## src/rtl/uart_rx_line_ctrl.sv

```systemverilog
`default_nettype none
// ============================================================================
// Module   : uart_rx_line_ctrl
// Brief    : Majority-filters the synchronized rx line on oversample ticks and
//            sequences idle / start-qualify / active / break line state.
//            Optional macro UART_GLITCH_CNT_EN enables the glitch counter.
// Revision : 1.0
// ============================================================================
module uart_rx_line_ctrl #(
    parameter int OVERSAMPLE = 16,
    parameter int FILTER_LEN = 3,
    parameter int IDLE_BITS  = 2,
    parameter int BREAK_BITS = 11
) (
    input  logic       clk_dst,
    input  logic       rst_n_dst,
    input  logic       rx_sync,
    input  logic       baud_tick,
    input  logic       enable,
    output logic       rx_filt,
    output logic       line_idle,
    output logic       start_det,
    output logic       break_det,
    output logic       break_active,
    output logic       idle_det,
    output logic [7:0] glitch_count
);

    localparam int c_CNT_W = $clog2(BREAK_BITS * OVERSAMPLE + 1);

    localparam logic [c_CNT_W-1:0] c_CNT_MAX   = '1;
    localparam logic [c_CNT_W-1:0] c_IDLE_THR  = c_CNT_W'(IDLE_BITS * OVERSAMPLE);
    localparam logic [c_CNT_W-1:0] c_BREAK_THR = c_CNT_W'(BREAK_BITS * OVERSAMPLE);
    localparam logic [c_CNT_W-1:0] c_QUAL_THR  = c_CNT_W'(OVERSAMPLE / 2);

    localparam logic [1:0] c_ST_ACTIVE = 2'd0;
    localparam logic [1:0] c_ST_IDLE   = 2'd1;
    localparam logic [1:0] c_ST_QUAL   = 2'd2;
    localparam logic [1:0] c_ST_BREAK  = 2'd3;

    // Only FILTER_LEN-1 past samples are stored; the current rx_sync completes the window.
    logic [FILTER_LEN-2:0] r_win_hist;
    logic [FILTER_LEN-1:0] w_win;
    logic                  r_rx_filt;
    logic [c_CNT_W-1:0]    r_hi_cnt;
    logic [c_CNT_W-1:0]    r_lo_cnt;
    logic [c_CNT_W-1:0]    w_hi_next;
    logic [c_CNT_W-1:0]    w_lo_next;
    logic [1:0]            r_state;
    logic [1:0]            w_state_next;
    logic                  w_start_ev;
    logic                  w_break_ev;
    logic                  w_idle_ev;
    logic                  r_line_idle;
    logic                  r_break_active;
    logic                  r_start_det;
    logic                  r_break_det;
    logic                  r_idle_det;

    function automatic logic majority(input logic [FILTER_LEN-1:0] win);
        int n;
        n = 0;
        for (int i = 0; i < FILTER_LEN; i++) begin
            if (win[i]) n++;
        end
        return (n > FILTER_LEN / 2);
    endfunction

    assign w_win = {r_win_hist, rx_sync};

    // State register: filter, run-length counters and line state
    always_ff @(posedge clk_dst or negedge rst_n_dst) begin
        if (!rst_n_dst) begin
            r_win_hist <= '1;
            r_rx_filt  <= 1'b1;
            r_hi_cnt   <= '0;
            r_lo_cnt   <= '0;
            r_state    <= c_ST_ACTIVE;
        end else begin
            if (baud_tick) begin
                r_win_hist <= w_win[FILTER_LEN-2:0];
                r_rx_filt  <= majority(w_win);
            end
            if (!enable) begin
                r_state  <= c_ST_ACTIVE;
                r_hi_cnt <= '0;
                r_lo_cnt <= '0;
            end else if (baud_tick) begin
                r_state  <= w_state_next;
                r_hi_cnt <= w_hi_next;
                r_lo_cnt <= w_lo_next;
            end
        end
    end

    // Next-state logic works on the one-tick-old filtered value
    always_comb begin
        w_hi_next    = '0;
        w_lo_next    = '0;
        w_state_next = r_state;
        if (r_rx_filt) begin
            w_hi_next = (r_hi_cnt == c_CNT_MAX) ? r_hi_cnt : r_hi_cnt + 1'b1;
        end else begin
            w_lo_next = (r_lo_cnt == c_CNT_MAX) ? r_lo_cnt : r_lo_cnt + 1'b1;
        end
        case (r_state)
            c_ST_ACTIVE: begin
                if (r_rx_filt && (w_hi_next >= c_IDLE_THR)) begin
                    w_state_next = c_ST_IDLE;
                end else if (!r_rx_filt && (w_lo_next >= c_BREAK_THR)) begin
                    w_state_next = c_ST_BREAK;
                end
            end
            c_ST_IDLE: begin
                if (!r_rx_filt) w_state_next = c_ST_QUAL;
            end
            c_ST_QUAL: begin
                if (r_rx_filt) begin
                    w_state_next = c_ST_IDLE;
                end else if (w_lo_next >= c_QUAL_THR) begin
                    w_state_next = c_ST_ACTIVE;
                end
            end
            default: begin
                if (r_rx_filt) w_state_next = c_ST_ACTIVE;
            end
        endcase
    end

    // Output decode: event strobes from the transition being taken
    always_comb begin
        w_start_ev = 1'b0;
        w_break_ev = 1'b0;
        w_idle_ev  = 1'b0;
        if (r_state == c_ST_QUAL && w_state_next == c_ST_ACTIVE) w_start_ev = 1'b1;
        if (r_state == c_ST_ACTIVE && w_state_next == c_ST_BREAK) w_break_ev = 1'b1;
        if (r_state == c_ST_ACTIVE && w_state_next == c_ST_IDLE) w_idle_ev = 1'b1;
    end

    always_ff @(posedge clk_dst or negedge rst_n_dst) begin
        if (!rst_n_dst) begin
            r_line_idle    <= 1'b0;
            r_break_active <= 1'b0;
            r_start_det    <= 1'b0;
            r_break_det    <= 1'b0;
            r_idle_det     <= 1'b0;
        end else begin
            r_start_det <= 1'b0;
            r_break_det <= 1'b0;
            r_idle_det  <= 1'b0;
            if (!enable) begin
                r_line_idle    <= 1'b0;
                r_break_active <= 1'b0;
            end else if (baud_tick) begin
                r_start_det    <= w_start_ev;
                r_break_det    <= w_break_ev;
                r_idle_det     <= w_idle_ev;
                r_line_idle    <= (w_state_next == c_ST_IDLE);
                r_break_active <= (w_state_next == c_ST_BREAK);
            end
        end
    end

    assign rx_filt      = r_rx_filt;
    assign line_idle    = r_line_idle;
    assign break_active = r_break_active;
    assign start_det    = r_start_det;
    assign break_det    = r_break_det;
    assign idle_det     = r_idle_det;

`ifdef UART_GLITCH_CNT_EN
    logic       w_glitch_ev;
    logic [7:0] r_glitch_cnt;

    assign w_glitch_ev = (r_state == c_ST_QUAL) && (w_state_next == c_ST_IDLE);

    always_ff @(posedge clk_dst or negedge rst_n_dst) begin
        if (!rst_n_dst) begin
            r_glitch_cnt <= '0;
        end else if (enable && baud_tick && w_glitch_ev && (r_glitch_cnt != 8'hFF)) begin
            r_glitch_cnt <= r_glitch_cnt + 8'd1;
        end
    end

    assign glitch_count = r_glitch_cnt;
`else
    assign glitch_count = 8'd0;
`endif

endmodule
`default_nettype wire

```

## config.mk

```make
export PLATFORM = ihp-sg13g2
export DESIGN_NAME = uart_rx_line_ctrl
export DESIGN_NICKNAME = d
export VERILOG_FILES = /design/src/rtl/uart_rx_line_ctrl.sv
export SDC_FILE = /design/constraint.sdc
export NUM_CORES = 1
export LEC_CHECK = 0
export BUFFER_PORTS_ARGS = -buffer_cell sg13g2_buf_2
export CAP_MARGIN = 10
export CORE_MARGIN = 24
export CORE_UTILIZATION = 25
export CTS_BUF_LIST = sg13g2_buf_8
export DETAILED_ROUTE_END_ITERATION = 7
export PLACE_DENSITY = 0.45
export SETUP_SLACK_MARGIN = 0.2
export SYNTH_ARGS = -nofsm -noshare
export SYNTH_HDL_FRONTEND = slang
export SYNTH_SLANG_ARGS = --single-unit
```

## constraint.sdc

```tcl
create_clock -name clk_dst -period 1.3 [get_ports clk_dst]
set_input_delay 0.065 -clock clk_dst [delete_from_list [all_inputs] [get_ports clk_dst]]
set_output_delay 0.065 -clock clk_dst [all_outputs]
set_load 0.05 [all_outputs]
```

==> results.sh, run 1 <==
export IMPL_netlist_area_sq_um=2480
export IMPL_synth_cell_types=26
export IMPL_drt_pass1_iter_count=4
export IMPL_yosysTopAreaCell="dfrbpq_1"
export IMPL_crit_type="register to register"
export IMPL_post_dp_hpwl_microns=3340
export IMPL_cts_tree="done"
export IMPL_skew_ps=2.65
export IMPL_ys_seq_area_frac=0.513
export IMPL_die_y_microns=148
export IMPL_whs_ps=70.1
export IMPL_htree_levels=2
export IMPL_gr_usage_metal4=0
export IMPL_grt_pass1_wl_microns=7250
export IMPL_slew_violations=0
export IMPL_status="completed"
export IMPL_grt_overflow=0
export IMPL_num_rows=25
export IMPL_drv_fanout=0
export IMPL_grt_max_degree=9
export IMPL_tns_ps=0
export IMPL_setup_viol=0
export IMPL_r2r_slack_ps=190
export IMPL_path_max_fanout=7
export IMPL_synth_compound_area_frac=0.184
export IMPL_die_x_microns=148
export IMPL_max_slew_margin=0.869
export IMPL_ys_top_cells_by_count="dfrbpq_1 (26), o21ai_1 (22), a21oi_1 (16)"
export IMPL_synth_xor_area_frac=0.00584
export IMPL_power_total_mw=1.76
export IMPL_grt_pass1_vias=1204
export IMPL_ys_ff_latch=26
export IMPL_vias=1190
export IMPL_clock_path_buffers=2
export IMPL_drt_iter0_markers=37
export IMPL_rsz0062_at_grt="yes"
export IMPL_regToRegStartpoint="r_hi_cnt[0]"
export IMPL_period_minus_slack_ps=1110
export IMPL_synthCells=160
export IMPL_gp_congestion=0.497
export IMPL_synthTopCellsByArea="dfrbpq_1 (51%), o21ai_1 (8.0%), a21oi_1 (5.8%)"
export IMPL_syn_area_per_cell_sq_um=15.5
export IMPL_totalWireLength_microns=4560
export IMPL_synth_flop_cell="dfrbpq_1"
export IMPL_grt_use_total=0.0296
export IMPL_muxShareOfSynthArea=0.00730
export IMPL_antennaDiodeCount=0
export IMPL_p_per_area_nw_per_um2=628
export IMPL_hold_path_class="input port to register"
export IMPL_antenna_found_initial=0
export IMPL_dieArea_sq_um=21800
export IMPL_cts_clk_slew_worst_paths_ps=30
export IMPL_route_detailed_drc=0
export IMPL_numCtsBuffers=5
export IMPL_cts_sinks=26
export IMPL_fmax_mhz=904
export IMPL_ys_warn_count=1
export IMPL_clock_latency_ps=140
export IMPL_portBuffers=10
export IMPL_drive_above_1_share=0.138
export IMPL_hold_buffers=0
export IMPL_synth_simple_area_share=0.238
export IMPL_start_util=0.265
export IMPL_min_from="rx_sync"
export IMPL_start_kind="register"
export IMPL_max_cap_violations=0
export IMPL_metal3_usage=0.0505
export IMPL_final_hold_viol_count=0
export IMPL_cp_required_ps=1330
export IMPL_startpoint="r_hi_cnt[0]"
export IMPL_worstMarginPinSlew_ps=330
export IMPL_detail_route_antenna_nets=0
export IMPL_routed_via_density=6.33
export IMPL_clock_root_buffer="buf_8"
export IMPL_io_pins=19
export IMPL_taps=0
export IMPL_synth_comb_area_leader="simple AND/OR/NAND/NOR gates"
export IMPL_top_usage_layer="Metal2"
export IMPL_design_core_area_sq_um=9390
export IMPL_synth_top_area_frac=0.513
export IMPL_area_delta_synth_final_pct=13.0
export IMPL_end_kind="register"
export IMPL_period_share=0.851
export IMPL_peakVddDrop_mv=2.33
export IMPL_synth_most_common_cell="dfrbpq_1"
export IMPL_crit_arrival_ps=1130
export IMPL_leakagePower_nw=421
export IMPL_wl_per_cell_microns=24.2
export IMPL_layout_nets=193
export IMPL_grtUsagemetal2=0.0700
-- per-stage QoR --
step	util	worst slack [ps]	instance area, sq um	std cells
4_1_cts	0.293	213	2750	183
3_5_place_dp	0.278	147	2610	175
3_3_place_gp	0.278	168	2610	175
6_report	0.299	194	2810	188
2_1_floorplan	-	259	2530	167
5_1_grt	0.299	131	2810	188
-- layout by cell type (no fill, tap or decap), types with 8 or more instances in the layout --
cell type / synthesis / routed
buf_1: 11 / 15
buf_2: 1 / 10
a21oi_1: 16 / 15
nor2_1: 14 / 13
inv_1: 6 / 8
nand3_1: 10 / 10
tielo: 1 / 8
nand2_1: 12 / 12
o21ai_1: 22 / 22
dfrbpq_1: 26 / 22
-- critical path, stage by stage, from the launching register on --
cell      delay, ps
dfrbpq_2        210
and4_2          220
and3_2          170
nand3_1         100
buf_4           110
o21ai_1          50
a21o_1          130
-- routing by layer --
| metal | wire length [microns] | up-vias |
|---|---|---|
| Metal5 | 0 | - |
| Metal4 | 44 | 0 |
| Metal3 | 2180 | 15 |
| Metal2 | 2330 | 555 |
| Metal1 | - | 620 |
-- state kept, by name, summed over array words and instances (netlist names) --
| name | count |
|---|---|
| r_hi_cnt | 8 |
| r_lo_cnt | 8 |
| r_state | 2 |
| r_win_hist | 2 |
| break_active | 1 |
| break_det | 1 |
| idle_det | 1 |
| line_idle | 1 |
| rx_filt | 1 |
| start_det | 1 |
-- power breakdown --
group	total, mW	internal, mW	switching [mW]
clock network	0.486	0.289	0.197
registers	1.13	1.11	0.0174
logic	0.145	0.0417	0.103
total	1.76	1.44	0.318
-- layout make-up --
cell class,count,area (sq um)
flip-flops and latches,26,1280
multi-input cells,115,1090
fillers,639,6580
clock buffers,5,118
tie cells,8,58.1
inverters,6,32.7
repair buffers,26,214
clock inverters,2,10.9
-- logic make-up (layout without fill, tap and decap cells) --
family	count (synthesis)	in the layout
flip-flops	26	26
multiplexers	1	1
other	1	8
AO/OA/AOI/OAI	47	47
buffers and inverters	18	39
XOR/XNOR	1	1
AND/OR/NAND/NOR	66	66
-- timing repair --
item	4_1_cts	5_1_grt
gates resized for setup	1	6
pin swaps	0	6
setup buffers	1	5
endpoints found under the setup margin	5	12
-- worst paths after layout --
path / cells after the start / to
min in group asynchronous: 1 / r_win_hist[1]
setup / recovery: 6 / r_hi_cnt[3]
setup reg to reg: 6 / r_hi_cnt[3]
max in group asynchronous: 2 / r_hi_cnt[3]
hold / removal: 2 / r_win_hist[0]
hold reg to reg: 2 / break_active
Note: power is estimated with default switching activity, not from simulation.
==> run 2, diff against run 1 <==
--- a/config.mk
+++ b/config.mk
@@ -8,10 +8,10 @@
 export BUFFER_PORTS_ARGS = -buffer_cell sg13g2_buf_2
 export CAP_MARGIN = 10
 export CORE_MARGIN = 24
-export CORE_UTILIZATION = 25
+export CORE_UTILIZATION = 48
 export CTS_BUF_LIST = sg13g2_buf_8
 export DETAILED_ROUTE_END_ITERATION = 7
-export PLACE_DENSITY = 0.45
+export PLACE_DENSITY = 0.74
 export SETUP_SLACK_MARGIN = 0.2
 export SYNTH_ARGS = -nofsm -noshare
 export SYNTH_HDL_FRONTEND = slang
==> run 2 against run 1 <==
Compared with the run above: register-to-register slack gained 50 ps; setup slack gained 49 ps; sequential power is essentially flat; clock skew is essentially flat; count of clock-buffer cells in the layout is the same; critical path type unchanged; critical endpoint unchanged; largest cell class unchanged.
==> results.sh, run 2 (synthesized netlist as in run 1, its figures left out) <==
export IMPL_layout_nets=196
export IMPL_drive_above_1_share=0.136
export IMPL_num_rows=18
export IMPL_grt_use_total=0.0412
export IMPL_p_per_area_nw_per_um2=621
export IMPL_cts_tree="done"
export IMPL_worstMarginPinSlew_ps=305
export IMPL_io_pins=19
export IMPL_cpMaxStageDelayCell="and4_2"
export IMPL_mostFrequentLayoutCell="o21ai_1"
export IMPL_taps=0
export IMPL_start_kind="register"
export IMPL_cpPeakStageDelay_ps=210
export IMPL_clkPwrFrac=0.273
export IMPL_antenna_found_initial=0
export IMPL_tns_ps=0
export IMPL_status="completed"
export IMPL_dpl_cell_area_sq_um=2600
export IMPL_routed_via_density=6.53
export IMPL_area_delta_synth_final_pct=13.7
export IMPL_peakVddDrop_mv=7.62
export IMPL_post_dp_hpwl_microns=3160
export IMPL_dr_wl_metal3_microns=2010
export IMPL_crit_arrival_ps=1080
export IMPL_path_delay_family="simple AND/OR/NAND/NOR gates"
export IMPL_cp_required_ps=1330
export IMPL_cts_sinks=26
export IMPL_place_inst=174
export IMPL_wl_metal2_microns=2120
export IMPL_antennaDiodeCount=0
export IMPL_route_metal4_wl_microns=280
export IMPL_power_total_mw=1.75
export IMPL_crit_type="register to register"
export IMPL_largestRegisters="r_hi_cnt (8), r_lo_cnt (8)"
export IMPL_design_core_area_sq_um=4870
export IMPL_final_cell_mix="o21ai_1 (22), dfrbpq_1 (20), buf_1 (17)"
export IMPL_wl_per_cell_microns=23.1
export IMPL_hold_path_class="input port to register"
export IMPL_clock_path_buffers=2
export IMPL_totalWireLength_microns=4420
export IMPL_vias=1248
export IMPL_combPwrFrac=0.083
export IMPL_clock_latency_ps=140
export IMPL_p_switching_uw=308
export IMPL_drt_iter0_markers=107
export IMPL_final_cells=191
export IMPL_numCtsBuffers=5
export IMPL_end_kind="register"
export IMPL_grt_pass1_vias=1102
export IMPL_path_buf_inv=1
export IMPL_crit_chain="and4_2, and3_2, nand3_1, buf_4, o21ai_1, a21o_1"
export IMPL_power_frac_seq=0.644
export IMPL_skew_ps=3.08
export IMPL_finish_instance_area_sq_um=2820
export IMPL_drt_pass1_iter_count=4
export IMPL_grt_overflow=0
export IMPL_die_y_microns=120
export IMPL_period_minus_slack_ps=1060
export IMPL_dieArea_sq_um=14400
export IMPL_path_max_fanout=5
export IMPL_grt_max_degree=9
export IMPL_setup_viol=0
export IMPL_clock_root_buffer="buf_8"
export IMPL_detail_route_antenna_nets=0
export IMPL_leakagePower_nw=143
export IMPL_hold_buffers=0
export IMPL_period_share=0.813
export IMPL_gp_congestion=0.490
export IMPL_route_detailed_drc=0
export IMPL_swShare=0.176
export IMPL_die_x_microns=120
export IMPL_fmax_mhz=946
export IMPL_max_slew_margin=0.878
export IMPL_final_hold_viol_count=0
export IMPL_drv_fanout=0
export IMPL_intPower_mw=1.44
export IMPL_portBuffers=10
export IMPL_slew_violations=0
export IMPL_rsz0062_at_grt="yes"
export IMPL_start_util=0.510
export IMPL_htree_levels=2
export IMPL_cts_clk_slew_worst_paths_ps=30
export IMPL_max_cap_violations=0
export IMPL_grt_pass1_wl_microns=6520
export IMPL_final_util=0.580
-- run 2: cell count changes in the layout (fill, tap and decap cells not counted), sizes merged --
cell and delta:
buf +3
-- run 2: worst reg2reg max path, stage delays in order (launching register included) --
cell      delay (ps)
dfrbpq_2         190
and4_2           210
and3_2           170
nand3_1          100
buf_4            110
o21ai_1           40
a21o_1           120
-- run 2: final timing paths --
check	from	to	slack (ps)	cells past startpoint
worst max register to register	r_hi_cnt[1]	r_hi_cnt[3]	240	6
worst min register to register	line_idle	line_idle	280	2
min in group asynchronous	rst_n_dst	r_hi_cnt[2]	170	1
worst max-delay path	r_hi_cnt[1]	r_hi_cnt[3]	240	6
worst min-delay path	rx_sync	r_win_hist[0]	70	2
max in group asynchronous	rst_n_dst	start_det	730	3
-- run 2: power groups by stage --
| stage | sequential, mW | clock, mW | combinational (mW) |
|---|---|---|---|
| 2_1_floorplan | 1.14 | 0 | 0.0981 |
| 3_3_place_gp | 1.14 | 0 | 0.133 |
| 3_5_place_dp | 1.14 | 0 | 0.137 |
| 4_1_cts | 1.13 | 0.486 | 0.137 |
| 5_1_grt | 1.13 | 0.510 | 0.160 |
| 6_report | 1.13 | 0.479 | 0.145 |
-- run 2: stage by stage --
step                hold WS [ps]  setup slack, ps
floorplan                    137              259
global placement             214              184
detailed placement           223              152
CTS                         69.0              228
global route                74.0              183
finish                      73.6              243
-- run 2: final cells by class --
type | count | area (sq um)
inverters | 6 | 32.7
clock buffers | 5 | 118
flip-flops and latches | 26 | 1280
tie cells | 8 | 58.1
clock inverters | 2 | 10.9
fillers | 261 | 2040
repair buffers | 29 | 238
multi-input cells | 115 | 1080
-- run 2: timing repair --
action	in CTS	in global routing
endpoints found under the setup margin	5	9
setup buffers	1	9
pin swaps	0	5
endpoints found under the hold margin	0	0
gates resized for setup	1	6
-- run 2: metal layers --
layer | vias up | track usage | share of wire
Metal4 | 0 | 0 | 0.063
Metal2 | 563 | 0.101 | 0.48
Metal5 | - | 0 | 0
Metal3 | 58 | 0.0676 | 0.46
Metal1 | 627 | - | -
==> run 3, diff against run 2 <==
--- a/config.mk
+++ b/config.mk
@@ -5,13 +5,14 @@
 export SDC_FILE = /design/constraint.sdc
 export NUM_CORES = 1
 export LEC_CHECK = 0
+export ABC_AREA = 1
 export BUFFER_PORTS_ARGS = -buffer_cell sg13g2_buf_2
 export CAP_MARGIN = 10
 export CORE_MARGIN = 24
 export CORE_UTILIZATION = 48
 export CTS_BUF_LIST = sg13g2_buf_8
 export DETAILED_ROUTE_END_ITERATION = 7
-export PLACE_DENSITY = 0.74
+export PLACE_DENSITY = 0.76
 export SETUP_SLACK_MARGIN = 0.2
 export SYNTH_ARGS = -nofsm -noshare
 export SYNTH_HDL_FRONTEND = slang
==> constraint.sdc (replaced) <==
create_clock -name clk_dst -period 0.9 [get_ports clk_dst]
set_input_delay 0.045 -clock clk_dst [delete_from_list [all_inputs] [get_ports clk_dst]]
set_output_delay 0.045 -clock clk_dst [all_outputs]
set_load 0.05 [all_outputs]
==> run 3 against run 2 <==
Compared with the run above: the flow now finishes with violations (setup timing); via count up 19%; die area up 5.5%; combinational power up 36%; sequential share of layout area down 9.7 points; synthesized cell count up 21%; register-to-register slack worse by 630 ps; area after synthesis up 9.3%; count of clock-buffer cells in the layout unchanged; clock power up 50%; sequential power up 42%; largest power group unchanged.
==> results.sh, run 3 <==
export IMPL_status="complete, but fails checks"
export IMPL_violations="setup timing"
export IMPL_wl_per_cell_microns=19.3
export IMPL_final_util=0.664
export IMPL_crit_type="register to register"
export IMPL_gp_congestion=0.497
export IMPL_synth_top_area_frac=0.469
export IMPL_cp_required_ps=920
export IMPL_ys_ff_latch=26
export IMPL_path_common_cell="nand2_2"
export IMPL_worstMarginPinSlew_ps=306
export IMPL_hold_buffers=0
export IMPL_ys_seq_area_frac=0.469
export IMPL_dieArea_sq_um=15200
export IMPL_antenna_found_initial=0
export IMPL_setup_viol=23
export IMPL_cts_sinks=26
export IMPL_grt_max_degree=9
export IMPL_hold_path_class="input port to register"
export IMPL_path_delay_family="simple AND/OR/NAND/NOR gates"
export IMPL_clock_root_buffer="buf_8"
export IMPL_final_cells=280
export IMPL_portBuffers=10
export IMPL_slew_violations=0
export IMPL_max_cap_violations=0
export IMPL_synth_cell_types=25
export IMPL_syn_area_per_cell_sq_um=14.0
export IMPL_largestRegisters="r_hi_cnt (8), r_lo_cnt (8)"
export IMPL_grt_pass1_wl_microns=8500
export IMPL_period_share=1.43
export IMPL_period_minus_slack_ps=1290
export IMPL_grt_use_total=0.0488
export IMPL_skew_ps=2.90
export IMPL_num_rows=19
export IMPL_crit_chain="nand3_1, nor3_2, nand4_1, nand2_2, nand2_2, nand2_1, nand2_2, nand2_1, nand3_1, buf_1, o21ai_1"
export IMPL_clock_latency_ps=150
export IMPL_cts_clk_slew_worst_paths_ps=30
export IMPL_max_slew_margin=0.878
export IMPL_detail_route_antenna_nets=0
export IMPL_drt_iter0_markers=67
export IMPL_totalWireLength_microns=5390
export IMPL_die_x_microns=123
export IMPL_die_y_microns=123
export IMPL_place_inst=249
export IMPL_final_cell_mix="buf_1 (56), nand2_1 (32), inv_1 (27)"
export IMPL_leakagePower_nw=131
export IMPL_netlist_area_sq_um=2710
export IMPL_start_kind="register"
export IMPL_path_buf_inv=1
export IMPL_synthTopCellsByArea="dfrbpq_1 (47%), nand2_1 (11%), o21ai_1 (8.0%)"
export IMPL_post_dp_hpwl_microns=3820
export IMPL_rsz0062_at_grt="yes"
export IMPL_taps=0
export IMPL_antennaDiodeCount=0
export IMPL_p_per_area_nw_per_um2=706
export IMPL_ys_top_cells_by_count="nand2_1 (40), dfrbpq_1 (26), inv_1 (24), o21ai_1 (24), nor2_1 (12)"
export IMPL_synthCells=194
export IMPL_routed_via_density=5.31
export IMPL_area_delta_synth_final_pct=31.6
export IMPL_mostFrequentLayoutCell="buf_1"
export IMPL_layout_nets=284
export IMPL_io_pins=19
export IMPL_power_total_mw=2.52
export IMPL_cpPeakStageDelay_ps=190
export IMPL_clock_path_buffers=2
export IMPL_fillCellCount=288
export IMPL_drv_fanout=0
export IMPL_crit_arrival_ps=1310
export IMPL_route_detailed_drc=0
export IMPL_end_kind="register"
export IMPL_yosysTopAreaCell="dfrbpq_1"
export IMPL_cts_tree="done"
export IMPL_grt_overflow=0
export IMPL_numCtsBuffers=5
export IMPL_path_max_fanout=4
export IMPL_grt_pass1_vias=1451
export IMPL_post_place_ws_ps=-355
export IMPL_design_core_area_sq_um=5380
export IMPL_drt_pass1_iter_count=4
export IMPL_htree_levels=2
export IMPL_synth_most_common_cell="nand2_1"
export IMPL_cpMaxStageDelayCell="dfrbpq_2"
export IMPL_synth_flop_cell="dfrbpq_1"
export IMPL_drive_above_1_share=0.243
export IMPL_fmax_mhz=776
export IMPL_start_util=0.505
export IMPL_layout_setup_ws_ps=-389
export IMPL_final_hold_viol_count=0
export IMPL_vias=1488
export IMPL_peakVddDrop_mv=5.93
export IMPL_ys_warn_count=1
## run 3: stage by stage
stage               hold slack, ps  cell area [sq um]  setup TNS (ps)
floorplan                      126               2780           -2300
global placement               229               3160           -3980
global route                  88.0               3570           -8470
detailed placement             229               3160           -4640
CTS                           72.0               3480           -5640
finish                        82.0               3570           -6160
## run 3: cells by family (layout without fill, tap and decap cells)
kind of cell           count (synthesis)  in the layout  share of synthesized area
buffers and inverters                 36            115                     0.0809
other                                  1              8                    0.00267
flip-flops                            26             26                      0.469
AO/OA/AOI/OAI                         36             36                      0.127
AND/OR/NAND/NOR                       89             89                      0.288
XOR/XNOR                               6              6                     0.0321
## run 3: repair_timing
item                                    4_1_cts  5_1_grt
hold endpoints to repair                      0        0
gates resized for setup                       7       17
endpoints found under the setup margin       23       24
setup buffers                                20        3
pin swaps                                     9        9
## run 3: worst reg2reg max path, delay by kind of cell (launching register included)
kind / cells / stage delay, ps
compound gates: 1 / 30
buf+inv: 1 / 100
flops: 1 / 190
simple gates: 9 / 840
## run 3: final timing paths
path                             startpoint            end  slack, ps  depth (start not counted)
worst max register to register  r_lo_cnt[0]     r_state[0]       -390                         11
worst max-delay path            r_lo_cnt[0]     r_state[0]       -390                         11
min in group asynchronous         rst_n_dst     r_state[0]        150                          1
max in group asynchronous         rst_n_dst    r_hi_cnt[3]        500                          2
worst min register to register    line_idle      line_idle        290                          2
worst min-delay path              baud_tick  r_win_hist[1]         80                          2
## run 3: layout make-up
type	count	area [sq um]	share of cell area
multi-input cells	131	1280	0.359
flip-flops and latches	26	1280	0.358
repair buffers	81	673	0.189
inverters	26	145	0.0407
clock buffers	5	118	0.0330
tie cells	8	58.1	0.0163
clock inverters	3	16.3	0.00457
## run 3: layer usage
metal / global-route usage / up-vias / wire length [microns]
Metal1: - / 807 / -
Metal4: 0 / 0 / 135
Metal3: 0.0716 / 28 / 2130
Metal2: 0.131 / 653 / 3120
Metal5: 0 / - / 0
## run 3: where the power goes
part / switching (mW) / internal [mW]
logic: 0.135 / 0.0621
clock network: 0.299 / 0.421
registers: 0.0104 / 1.59
